<file path="src/rtl/aes_wb_slice.sv">
// aes_wb_slice: registered Wishbone classic slave slice in front of the aes_example core.
// Requests inside the AES address window are registered toward the core. Requests
// outside the window are acknowledged locally with zero data. The core's ack and
// read data are captured and returned to the host as a one-cycle ack.
// Optional feature macro: AES_WB_TIMEOUT_EN. When defined, a core that never acks is
// abandoned after TIMEOUT_CYCLES request cycles. The host then gets ERR_DATA and a
// timeout_o pulse.
module aes_wb_slice #(
  parameter logic [31:0] ADDR_BASE      = 32'h3000_0000,
  parameter logic [31:0] ADDR_MASK      = 32'hFFFF_F000,
  parameter int unsigned TIMEOUT_CYCLES = 256,
  parameter logic [31:0] ERR_DATA       = 32'hDEAD_BEEF
) (
  input  logic        wb_clk_i,
  input  logic        wb_rst_i,
  input  logic        wbs_cyc_i,
  input  logic        wbs_stb_i,
  input  logic        wbs_we_i,
  input  logic [3:0]  wbs_sel_i,
  input  logic [31:0] wbs_adr_i,
  input  logic [31:0] wbs_dat_i,
  output logic        wbs_ack_o,
  output logic [31:0] wbs_dat_o,
  output logic        s_cyc_o,
  output logic        s_stb_o,
  output logic        s_we_o,
  output logic [3:0]  s_sel_o,
  output logic [31:0] s_adr_o,
  output logic [31:0] s_dat_o,
  input  logic        s_ack_i,
  input  logic [31:0] s_dat_i,
  output logic        timeout_o
);

  typedef enum logic [1:0] {
    IDLE = 2'd0,
    REQ  = 2'd1,
    RESP = 2'd2
  } state_e;

  state_e      state_q;
  logic        wbsAck_q;
  logic [31:0] wbsDat_q;
  logic        sCyc_q;
  logic        sStb_q;
  logic        sWe_q;
  logic [3:0]  sSel_q;
  logic [31:0] sAdr_q;
  logic [31:0] sDat_q;

  logic hostReq;
  logic addrHit;
  logic timeoutFire;

  assign hostReq = wbs_cyc_i & wbs_stb_i;
  assign addrHit = ((wbs_adr_i & ADDR_MASK) == ADDR_BASE);

  // A timeout window shorter than two cycles cannot be represented by the counter.
  if (TIMEOUT_CYCLES < 2) begin : gTimeoutCheck
    $error("aes_wb_slice: TIMEOUT_CYCLES must be at least 2");
  end

`ifdef AES_WB_TIMEOUT_EN
  localparam int unsigned CNT_W = $clog2(TIMEOUT_CYCLES);
  localparam logic [CNT_W-1:0] CNT_LAST = CNT_W'(TIMEOUT_CYCLES - 1);

  logic [CNT_W-1:0] tmoCnt_q;
  logic [CNT_W-1:0] tmoCnt_d;
  logic             timeout_q;

  // The counter sits at zero outside REQ, so it is already cleared when REQ is
  // entered. It counts REQ cycles without a core ack, and the last count fires the
  // forced ack.
  always_comb begin
    tmoCnt_d    = '0;
    timeoutFire = 1'b0;
    if ((state_q == REQ) && !s_ack_i) begin
      if (tmoCnt_q == CNT_LAST) begin
        tmoCnt_d    = tmoCnt_q;
        timeoutFire = wbs_cyc_i;
      end else begin
        tmoCnt_d = tmoCnt_q + 1'b1;
      end
    end
  end

  // Timeout counter register.
  always_ff @(posedge wb_clk_i or posedge wb_rst_i) begin
    if (wb_rst_i) begin
      tmoCnt_q <= '0;
    end else begin
      tmoCnt_q <= tmoCnt_d;
    end
  end

  assign timeout_o = timeout_q;
`else
  assign timeoutFire = 1'b0;
  assign timeout_o   = 1'b0;
`endif

  // Transaction FSM. Every output is driven from a register in this block. A host
  // abort outranks a core ack, and a core ack outranks a timeout in the same cycle.
  always_ff @(posedge wb_clk_i or posedge wb_rst_i) begin
    if (wb_rst_i) begin
      state_q  <= IDLE;
      wbsAck_q <= 1'b0;
      wbsDat_q <= '0;
      sCyc_q   <= 1'b0;
      sStb_q   <= 1'b0;
      sWe_q    <= 1'b0;
      sSel_q   <= '0;
      sAdr_q   <= '0;
      sDat_q   <= '0;
`ifdef AES_WB_TIMEOUT_EN
      timeout_q <= 1'b0;
`endif
    end else begin
      wbsAck_q <= 1'b0;
`ifdef AES_WB_TIMEOUT_EN
      timeout_q <= 1'b0;
`endif
      case (state_q)
        IDLE: begin
          if (hostReq) begin
            if (addrHit) begin
              sCyc_q  <= 1'b1;
              sStb_q  <= 1'b1;
              sWe_q   <= wbs_we_i;
              sSel_q  <= wbs_sel_i;
              sAdr_q  <= wbs_adr_i;
              sDat_q  <= wbs_dat_i;
              state_q <= REQ;
            end else begin
              wbsDat_q <= '0;
              wbsAck_q <= 1'b1;
              state_q  <= RESP;
            end
          end
        end
        REQ: begin
          if (!wbs_cyc_i) begin
            sCyc_q  <= 1'b0;
            sStb_q  <= 1'b0;
            state_q <= IDLE;
          end else if (s_ack_i) begin
            wbsDat_q <= sWe_q ? 32'h0 : s_dat_i;
            sCyc_q   <= 1'b0;
            sStb_q   <= 1'b0;
            wbsAck_q <= 1'b1;
            state_q  <= RESP;
          end else if (timeoutFire) begin
            wbsDat_q <= ERR_DATA;
            sCyc_q   <= 1'b0;
            sStb_q   <= 1'b0;
            wbsAck_q <= 1'b1;
`ifdef AES_WB_TIMEOUT_EN
            timeout_q <= 1'b1;
`endif
            state_q  <= RESP;
          end
        end
        RESP: begin
          state_q <= IDLE;
        end
        default: begin
          state_q <= IDLE;
        end
      endcase
    end
  end

  assign wbs_ack_o = wbsAck_q;
  assign wbs_dat_o = wbsDat_q;
  assign s_cyc_o   = sCyc_q;
  assign s_stb_o   = sStb_q;
  assign s_we_o    = sWe_q;
  assign s_sel_o   = sSel_q;
  assign s_adr_o   = sAdr_q;
  assign s_dat_o   = sDat_q;

endmodule

</file>
<file path="config.mk">
export PLATFORM = asap7
export DESIGN_NAME = aes_wb_slice
export DESIGN_NICKNAME = d
export VERILOG_FILES = /design/src/rtl/aes_wb_slice.sv
export SDC_FILE = /design/constraint.sdc
export NUM_CORES = 1
export LEC_CHECK = 0
export BUFFER_PORTS_ARGS = -buffer_cell BUFx2_ASAP7_75t_R
export CAP_MARGIN = 20
export CORE_ASPECT_RATIO = 0.7
export CORE_MARGIN = 1
export CORE_UTILIZATION = 42
export CORNER = BC
export DETAILED_ROUTE_END_ITERATION = 10
export PLACE_DENSITY = 0.73
export SLEW_MARGIN = 30
export SYNTH_ARGS = -nofsm -noshare
export SYNTH_HDL_FRONTEND = slang
export SYNTH_SLANG_ARGS = --single-unit
</file>
<file path="constraint.sdc">
# times in ps, capacitances in fF
create_clock -name wb_clk_i -period 240 [get_ports wb_clk_i]
set_clock_uncertainty 10 [all_clocks]
set_input_delay 0 -clock wb_clk_i [delete_from_list [all_inputs] [get_ports wb_clk_i]]
set_output_delay 0 -clock wb_clk_i [all_outputs]
set_load 0.5 [all_outputs]
</file>
==> qor.csv, run 1 <==
stage,metric,value,unit
run_status,outcome,finished clean,
synthesis,"top cells by area, synth","DFFASRHQNx1, OR3x1, INVx1",
placed_design,Post-Place Cell Area,90.0,um2
synthesis,"Avg Cell Area, Syn",0.143,um2
route,Antenna Nets Post-Route,0,
clocking,clock buffer depth,2,
critical_path,crit path kind,reg -> reg,
layout,design area,120,um2
layout,share of layout cells above drive strength 1,58.5,%
synthesis,XOR/XNOR Fraction of Synth Area,0,%
die,die area,222,um2
placed_design,DP Wirelength,1210,um
flow_run,# Max-Cap Violations,0,
sta,Worst slew margin,66.2,%
clocking,CTS tree,done,
sta,Worst Tran Pin Value,108,ps
clocking,TritonCTS Buffers,9,
synthesis,part of the Yosys area used for sequential elements,57.1,%
synthesis,largest family of logic cells by synthesized area,simple AND/OR/NAND/NOR gates,
global_routing,largest net degree at the start of global routing,51,
synthesis,post-synthesis cell count,488,
power_and_ir_drop,Total Power,928,uW
synthesis,number of synthesized register bits,105,
synthesis,Yosys cell types,23,
die,Die X,17.4,um
critical_path,Critical Path Source Type,flip-flop,
route,WL M4,290,um
power_and_ir_drop,Max VDD drop,4.10,mV
critical_path,Crit. End Element,flip-flop,
die,Initial Util,43.2,%
critical_path,WP data required,280,ps
clocking,Root Driver,BUFx4,
route,WL final,2160,um
global_routing,first-pass GRT wire length,2930,um
placed_design,number of port buffers,209,
sta,setup TNS,0,ps
clocking,Skew-Pair Late Insertion Delay,53,ps
synthesis,"area fraction in and, or, nand and nor cells after synthesis",15.6,%
layout,Layout fillers,680,
worst_hold_path,Worst Hold Class,in -> reg,
route,# DRC,0,
die,# IOs,211,
synthesis,Synth Cell Area,69.7,um2
clocking,# H-tree levels,3,
sta,"Hold Vio Cnt, Final",0,
sta,RSZ-0062 raised after global routing,false,
global_routing,GRT Total Usage,10.2,%
power_and_ir_drop,reported leakage power,0.0685,uW
power_and_ir_drop,pwr dens,7730,nW/um2
sta,Tmin final,224,ps
die,die span in y,12.8,um
critical_path,CP arrival,264,ps
critical_path,worst-path fanout max,23,
layout,P&R area growth vs syn,72.1,%
layout,ANT cells,0,
sta,fin crit share,93.2,%
route,M3 Routed Length,1100,um
synthesis,"area leader, netlist",DFFASRHQNx1,
synthesis,Synth top area share,57.1,%
die,core box area,161,um2
layout,Final Util,74.3,%
synthesis,complex-gate fraction of the synthesized area,14.0,%
clocking,Clock transition at path regs,26,ps
route,DR iter-0 viols,100,
route,detailed-routing wirelength on M2,658,um
placed_design,Placer Congestion,0.562,
route,WL per Instance,1.73,um
global_routing,grt ovf,0,
route,DR vias,7183,
route,drt pass-1 iters,4,
sta,fin. max-slew vios,0,
sta,final setup vio count,0,
sta,fmax,4.47,GHz
die,row count,39,
synthesis,adder-cell share of the synthesized area,0,%
synthesis,YS warnings,1,
global_routing,vias in the first global route,6222,
layout,# nets final,1271,
route,Vias/cell,5.76,
clocking,clk sinks,105,
[final cells by class]
type	instances	area, um2	share of cell area [%]
Clock buffer	9	0.919	0.766
Clock inverter	7	1.90	1.58
Inverter	139	6.09	5.08
Multi-Input combinational cell	210	20.6	17.2
Sequential cell	105	39.8	33.2
Tap cell	78	2.27	1.90
Tie cell	106	4.64	3.86
Timing Repair Buffer	594	43.7	36.4
[flip-flops by register name, indices dropped and copies added, names as in the netlist]
signal,cells
s_adr_o,32
s_dat_o,32
s_sel_o,4
s_stb_o,1
s_we_o,1
state_q,2
wbs_ack_o,1
wbs_dat_o,32
[per-stage QoR]
stage	worst slack [ps]	instances	hold slack (ps)
after floorplan	36.7	592	-1.79
after global placement	33.4	859	10.7
after detailed placement	31.8	859	10.8
after CTS	27.4	1054	-38.2
after global routing	9.37	1248	0.701
final	16.3	1248	2.03
[critical path, stage by stage, from the launching register on]
cell	delay, ps
DFFASRHQNx1	56
BUFx3	22
AND4x1	21
BUFx2	15
AO31x2	18
OA31x2	23
BUFx6f	23
OAI21x1	11
BUFx2	15
[synth_stat cells]
master and n:
OR2x2 3, AND3x1 1, BUFx6f 2, NOR2x1 3
OAI21x1 33, OR4x1 6, TIEHIx1 1, AND4x1 2
NAND2x1 6, AO21x1 1, AO31x2 1, INVx1 139
OA21x2 49, OR3x1 82, BUFx12f 3, OR5x1 1
BUFx2 23, AND2x2 19, OA31x2 2, TIELOx1 1
DFFASRHQNx1 105, BUFx3 4, AO32x1 1
[where the power goes]
part | switching (uW) | internal (uW) | leakage, uW
Clock | 269 | 126 | 0.00148
Combinational | 78.6 | 95.6 | 0.0566
Sequential | 0.718 | 357 | 0.0105
[layout by cell type, fill, tap and decap left out, types with 3 or more instances in the layout]
cell,n
BUFx2,582
INVx1,138
OR3x1,82
NAND2x1,6
OA21x2,49
NOR2x1,3
BUFx3,8
OAI21x1,33
OR4x1,6
OR2x2,3
TIEHIx1,105
BUFx4,9
DFFASRHQNx1,105
AND2x2,19
BUFx6f,4
[metal layers]
layer | share of wire [%] | GRT usage, % | vias to the layer above
M7 | 0 | 0 | -
M6 | 0 | 0 | 0
M5 | 4.8 | 3.22 | 0
M4 | 13 | 5.08 | 128
M3 | 51 | 20.0 | 624
M2 | 31 | 21.9 | 3695
M1 | - | - | 2736
[final timing paths]
| path | start | to | slack, ps | depth (start not counted) |
|---|---|---|---|---|
| setup reg to reg | state_q[1] | wbs_dat_o[30] | 16 | 8 |
| setup / recovery | state_q[1] | wbs_dat_o[30] | 16 | 8 |
| hold / removal | s_dat_i[12] | wbs_dat_o[12] | 2 | 8 |
| min in group asynchronous | wb_rst_i | s_we_o | 5 | 7 |
| hold reg to reg | s_adr_o[28] | s_adr_o[28] | 29 | 1 |
| max in group asynchronous | wb_rst_i | s_sel_o[2] | 167 | 7 |
[what timing repair did]
| item | in CTS | in global routing |
|---|---|---|
| hold endpoints to repair | 119 | 48 |
| resized for setup | 0 | 0 |
| hold buffers | 179 | 194 |
| setup buffers | 0 | 0 |
[cell families after synthesis]
kind of cell | Yosys count
and+or+nand+nor | 123
AOI/OAI and AO/OA | 87
buffers and inverters | 171
other | 2
DFF | 105
Note: power is estimated with default switching activity, not from simulation.
==> inputs of run 2 (changes only) <==
--- a/config.mk
+++ b/config.mk
@@ -7,12 +7,14 @@
 export LEC_CHECK = 0
 export BUFFER_PORTS_ARGS = -buffer_cell BUFx2_ASAP7_75t_R
 export CAP_MARGIN = 20
+export CELL_PAD_IN_SITES_DETAIL_PLACEMENT = 1
+export CELL_PAD_IN_SITES_GLOBAL_PLACEMENT = 2
 export CORE_ASPECT_RATIO = 0.7
 export CORE_MARGIN = 1
-export CORE_UTILIZATION = 42
+export CORE_UTILIZATION = 31
 export CORNER = BC
 export DETAILED_ROUTE_END_ITERATION = 10
-export PLACE_DENSITY = 0.73
+export PLACE_DENSITY = 0.83
 export SLEW_MARGIN = 30
 export SYNTH_ARGS = -nofsm -noshare
 export SYNTH_HDL_FRONTEND = slang
==> qor.csv, run 2 (synthesis gave the netlist of run 1 again) <==
stage,metric,value,unit,change
run_status,outcome,finished clean,,
sta,RSZ-0062 raised after global routing,false,,
layout,ANT cells,0,,unchanged
die,Die X,19.9,um,+15%
die,# IOs,211,,unchanged
layout,Layout fillers,1751,,+160%
placed_design,pre-CTS WS,29.4,ps,-2.34 ps
global_routing,vias in the first global route,6438,,+3.5%
clocking,post-cts resize count,0,,unchanged
clocking,CTS tree,done,,
sta,fin crit share,95.3,%,+2.1 points
critical_path,worst-path fanout max,24,,+4.3%
critical_path,Slowest cell on crit path,DFFASRHQNx1,,
die,Initial Util,31.4,%,-12 points
power_and_ir_drop,Max VDD drop,4.27,mV,+4.3%
sta,fmax,4.37,GHz,-2.2%
critical_path,WP data required,269,ps,-11 ps
placed_design,Post-Place Cell Area,91.0,um2,+1.1%
placed_design,number of port buffers,209,,unchanged
worst_hold_path,Worst Hold Class,in -> reg,,
power_and_ir_drop,reported leakage power,0.0681,uW,-0.65%
die,die area,290,um2,+30%
sta,"Hold Vio Cnt, Final",0,,unchanged
power_and_ir_drop,Net Sw Frac,35.6,%,-2.0 points
clocking,Root Driver,BUFx4,,
sta,fin worst setup slack,11.3,ps,-4.95 ps
clocking,# H-tree levels,3,,unchanged
global_routing,first-pass GRT wire length,3310,um,+13%
critical_path,CP arrival,258,ps,-6 ps
sta,Worst Tran Pin Value,114,ps,+5.93 ps
power_and_ir_drop,sequential share of power,38.6,%,about the same
power_and_ir_drop,Power Internal,597,uW,+3.1%
route,WL per Instance,1.95,um,+13%
die,die span in y,14.5,um,+14%
layout,Post-Layout Cell Count,1249,,+0.080%
sta,setup TNS,0,ps,unchanged
route,DR vias,7082,,-1.4%
clocking,Clock transition at path regs,24,ps,-2 ps
global_routing,largest net degree at the start of global routing,44,,-14%
critical_path,"most used cell, CP",BUFx2,,
layout,design area,119,um2,-0.79%
sta,Worst slew margin,64.3,%,-1.9 points
route,Antenna Nets Post-Route,0,,unchanged
clocking,clock buffer depth,2,,unchanged
power_and_ir_drop,Clk pwr share,42.6,%,about the same
critical_path,Critical Path Source Type,flip-flop,,
die,row count,46,,+18%
placed_design,Placer Congestion,0.557,,-0.87%
layout,"most common cell after layout, fill and taps aside",BUFx2,,
placed_design,DP Wirelength,1430,um,+18%
route,WL final,2430,um,+13%
layout,"commonest cells after routing, fill and taps aside","BUFx2, INVx1, DFFASRHQNx1, TIEHIx1, OR3x1",,
critical_path,crit path kind,reg -> reg,,
sta,fin. max-slew vios,0,,unchanged
layout,P&R area growth vs syn,70.7,%,
layout,share of layout cells above drive strength 1,58.1,%,-0.47 points
flow_run,# Max-Cap Violations,0,,unchanged
die,core box area,222,um2,+37%
global_routing,grt ovf,0,,unchanged
clocking,TritonCTS Buffers,9,,unchanged
global_routing,GRT Total Usage,9.07,%,-1.1 points
route,drt pass-1 iters,3,,-1
clocking,Skew-Pair Late Insertion Delay,51,ps,-2 ps
power_and_ir_drop,Sw Pwr,331,uW,-5.2%
power_and_ir_drop,Combinational Power Share,18.8,%,about the same
sta,final setup vio count,0,,unchanged
layout,# nets final,1258,,-1.0%
route,Vias/cell,5.67,,-1.5%
route,# DRC,0,,unchanged
critical_path,slowest cell delay on critical path,59,ps,+3 ps
critical_path,Crit. End Element,flip-flop,,
power_and_ir_drop,pwr dens,7790,nW/um2,+0.78%
clocking,clk sinks,105,,unchanged
route,DR iter-0 viols,127,,+27%
sta,Tmin final,229,ps,+4.95 ps
placed_design,placed cell count,879,,+2.3%
sta,Fin Hold WS,0.866,ps,-1.16 ps
critical_path,CP Cell Sequence,NAND2x1 > OR4x1 > BUFx3 > OR3x1 > BUFx2 > OA21x2 > BUFx2,,
-- run 2: area by class of cell --
type	count	area (um2)	area share, %
well taps	92	2.68	2.25
clock inverters	6	1.11	0.931
multi-input cells	210	20.6	17.3
repair buffers	581	42.9	36.1
tie cells	106	4.64	3.90
clock buffers	10	1.15	0.968
inverters	139	6.09	5.12
flip-flops and latches	105	39.8	33.4
-- run 2: metrics by stage --
| step | total power (uW) | utilization, % |
|---|---|---|
| finish | 927 | 53.6 |
| global route | 960 | 53.6 |
| CTS | 898 | 47.9 |
| detailed placement | 465 | 41.0 |
| global placement | 465 | 41.0 |
| floorplan | 422 | - |
-- run 2: power groups by stage --
stage	Combinational, uW	Clock [uW]	Sequential (uW)
after floorplan	51.6	0	370
after global placement	94.5	0	370
after detailed placement	95.1	0	370
after CTS	137	403	358
after global routing	184	418	358
final	175	395	358
-- run 2: timing repair --
| action | CTS | global route |
|---|---|---|
| hold buffers | 181 | 173 |
| setup buffers | 0 | 0 |
| endpoints found under the hold margin | 119 | 76 |
-- run 2: critical path: cells and delay by family (launching register included) --
| family | cells | cell delay (ps) |
|---|---|---|
| compound gates | 1 | 15 |
| buf+inv | 3 | 61 |
| flops | 1 | 59 |
| simple gates | 3 | 65 |
-- run 2: path summary, 6_finish.rpt --
| check | to | from | slack, ps | cells after the start |
|---|---|---|---|---|
| worst max-delay path | s_adr_o[5] | state_q[1] | 11 | 7 |
| worst min-delay path | s_dat_o[23] | wbs_dat_i[23] | 0.9 | 6 |
| worst max register to register | s_adr_o[5] | state_q[1] | 11 | 7 |
| worst min register to register | s_adr_o[28] | s_adr_o[28] | 29 | 1 |
| max in group asynchronous | s_adr_o[15] | wb_rst_i | 160 | 7 |
| min in group asynchronous | s_we_o | wb_rst_i | 10 | 7 |
-- run 2: metal layers --
layer	routed length [um]	up-vias	global-route usage (%)
M1	-	2710	-
M2	849	3833	19.3
M3	1260	417	18.6
M4	212	122	3.83
M5	114	0	2.48
M6	0	0	0
M7	0	-	0
==> inputs of run 3 (changes only) <==
--- a/config.mk
+++ b/config.mk
@@ -9,11 +9,11 @@
 export CAP_MARGIN = 20
 export CELL_PAD_IN_SITES_DETAIL_PLACEMENT = 1
 export CELL_PAD_IN_SITES_GLOBAL_PLACEMENT = 2
-export CORE_ASPECT_RATIO = 0.7
 export CORE_MARGIN = 1
 export CORE_UTILIZATION = 31
 export CORNER = BC
 export DETAILED_ROUTE_END_ITERATION = 10
+export GPL_TIMING_DRIVEN = 0
 export PLACE_DENSITY = 0.83
 export SLEW_MARGIN = 30
 export SYNTH_ARGS = -nofsm -noshare
--- a/constraint.sdc
+++ b/constraint.sdc
@@ -3,4 +3,4 @@
 set_clock_uncertainty 10 [all_clocks]
 set_input_delay 0 -clock wb_clk_i [delete_from_list [all_inputs] [get_ports wb_clk_i]]
 set_output_delay 0 -clock wb_clk_i [all_outputs]
-set_load 0.5 [all_outputs]
+set_load 5 [all_outputs]
==> qor.csv, run 3 (synthesis gave the netlist of run 1 again) <==
stage,metric,value,unit,change
run_status,outcome,finished clean,,
critical_path,buffer and inverter count on the worst path,5,,+2
critical_path,worst-path fanout max,10,,-58%
power_and_ir_drop,Net Sw Frac,37.1,%,+1.4 points
layout,ANT cells,0,,unchanged
power_and_ir_drop,reported leakage power,0.0705,uW,+3.5%
power_and_ir_drop,sequential share of power,39.0,%,+0.4 points
sta,Worst slew margin,72.5,%,+8.2 points
clocking,clock buffer depth,2,,unchanged
route,Vias/cell,5.52,,-2.6%
clocking,Skew-Pair Late Insertion Delay,50,ps,about the same
route,WL per Instance,1.92,um,-1.6%
critical_path,Critical Path Source Type,flip-flop,,
global_routing,first-pass GRT wire length,3320,um,about the same
placed_design,Placer Congestion,0.550,,-1.3%
route,drt pass-1 iters,3,,unchanged
layout,share of layout cells above drive strength 1,58.9,%,+0.85 points
layout,# nets final,1282,,+1.9%
route,DR vias,7131,,+0.69%
critical_path,WP data required,278,ps,+9 ps
clocking,post-cts resize count,0,,unchanged
global_routing,grt ovf,0,,unchanged
critical_path,family with the most delay on the worst path,buffers and inverters,,
sta,fin crit share,92.9,%,-2.3 points
sta,Tmin final,223,ps,-5.61 ps
clocking,# H-tree levels,3,,unchanged
layout,P&R area growth vs syn,75.1,%,
sta,fin. max-slew vios,0,,unchanged
global_routing,GRT Total Usage,9.02,%,-0.046 points
clocking,Root Driver,BUFx4,,
critical_path,crit path kind,reg -> reg,,
layout,Multi-input gate area,20.6,um2,unchanged
power_and_ir_drop,Clk pwr share,40.9,%,-1.7 points
worst_hold_path,Worst Hold Class,in -> reg,,
clocking,TritonCTS Buffers,9,,unchanged
clocking,# Post-CTS Setup Buffers,0,,unchanged
die,die area,289,um2,-0.32%
layout,Layout fillers,1781,,+1.7%
sta,"Hold Vio Cnt, Final",0,,unchanged
power_and_ir_drop,Max VDD drop,3.13,mV,-27%
placed_design,DP Wirelength,1430,um,-0.22%
route,WL final,2470,um,+1.7%
power_and_ir_drop,Combinational Power Share,20.2,%,+1.4 points
clocking,clk sinks,105,,unchanged
placed_design,number of port buffers,209,,unchanged
clocking,CTS tree,done,,
critical_path,Crit. End Element,flip-flop,,
placed_design,pre-CTS WS,35.7,ps,+6.24 ps
route,Antenna Nets Post-Route,0,,unchanged
route,Highest Signal Layer,M5,,
route,detailed-routing wirelength on M2,824,um,-2.9%
sta,fin worst setup slack,16.9,ps,+5.61 ps
critical_path,"most used cell, CP",BUFx2,,
power_and_ir_drop,Sw Pwr,340,uW,+2.8%
layout,Reg area,39.8,um2,unchanged
sta,final setup vio count,0,,unchanged
power_and_ir_drop,pwr dens,7510,nW/um2,-3.6%
critical_path,CP arrival,261,ps,+3 ps
flow_run,# Max-Cap Violations,0,,unchanged
critical_path,CP Cell Sequence,BUFx2 > NAND2x1 > OR4x1 > BUFx3 > BUFx2 > OR3x1 > BUFx2 > OA21x2 > BUFx2,,
die,# IOs,211,,unchanged
sta,RSZ-0062 raised after global routing,false,,
route,M3 Routed Length,1310,um,+4.5%
layout,"most common cell after layout, fill and taps aside",BUFx2,,
route,DR iter-0 viols,90,,-29%
global_routing,largest net degree at the start of global routing,42,,-4.5%
die,Die X,17.0,um,-15%
die,core box area,222,um2,about the same
route,# DRC,0,,unchanged
sta,fmax,4.48,GHz,+2.5%
clocking,Clock transition at path regs,24,ps,about the same
layout,"commonest cells after routing, fill and taps aside","BUFx2, INVx1, DFFASRHQNx1, TIEHIx1, OR3x1",,
layout,Final Util,54.9,%,+1.3 points
die,Initial Util,31.4,%,about the same
route,WL M4,236,um,+11%
die,die span in y,17.0,um,+17%
sta,Worst Tran Pin Value,88.0,ps,-26.1 ps
global_routing,vias in the first global route,6541,,+1.6%
critical_path,Slowest cell on crit path,DFFASRHQNx1,,
power_and_ir_drop,Power Internal,577,uW,-3.3%
critical_path,slowest cell delay on critical path,42,ps,-17 ps
die,row count,55,,+20%
-- run 3: path summary, 6_finish.rpt --
check,from,end,slack [ps],cells past startpoint
max,state_q[1],s_dat_o[9],17,9
min reg2reg,s_adr_o[29],s_adr_o[29],28,1
min,s_dat_i[24],wbs_dat_o[24],3,8
max reg2reg,state_q[1],s_dat_o[9],17,9
min in group asynchronous,wb_rst_i,wbs_dat_o[6],19,8
max in group asynchronous,wb_rst_i,s_sel_o[1],158,8
-- run 3: layout make-up --
cell class	instances	area share (%)
Tap cell	110	2.63
Clock inverter	7	1.12
Tie cell	106	3.80
Sequential cell	105	32.6
Buffer	32	2.54
Timing Repair Buffer	573	34.6
Clock buffer	9	0.753
Inverter	139	5.01
Multi-Input combinational cell	210	16.9
-- run 3: timing repair --
item / CTS / global route
endpoints found under the setup margin: 0 / 0
hold buffers: 188 / 174
endpoints found under the hold margin: 189 / 43
-- run 3: tightest hold or removal path: stages --
cell	delay, ps
BUFx2	11
BUFx2	12
BUFx2	12
INVx1	5
BUFx2	11
OR3x1	9
BUFx2	12
OAI21x1	5
-- run 3: through the flow --
stage | area, um2 | instances | setup TNS [ps] | hold WS [ps] | total power (uW)
after floorplan | 74.3 | 592 | 0 | -1.79 | 423
after global placement | 92.7 | 911 | -2593 | 10.8 | 468
after detailed placement | 93.4 | 913 | 0 | 4.33 | 474
after CTS | 109 | 1117 | 0 | -37.6 | 882
after global routing | 122 | 1291 | 0 | 0.915 | 946
final | 122 | 1291 | 0 | 2.92 | 917
-- run 3: routing by layer --
metal  global-route usage (%)  up-vias
M4                       4.26      111
M7                          0        -
M2                       18.1     3803
M6                          0        0
M5                       2.93        0
M1                          -     2758
M3                       18.9      459
-- run 3: power by group through the flow --
stage | clock (uW) | combinational [uW] | sequential, uW
after floorplan | 0 | 52.8 | 370
final | 375 | 185 | 357
after global placement | 0 | 98.2 | 370
after detailed placement | 0 | 104 | 370
after CTS | 378 | 147 | 357
after global routing | 395 | 194 | 357
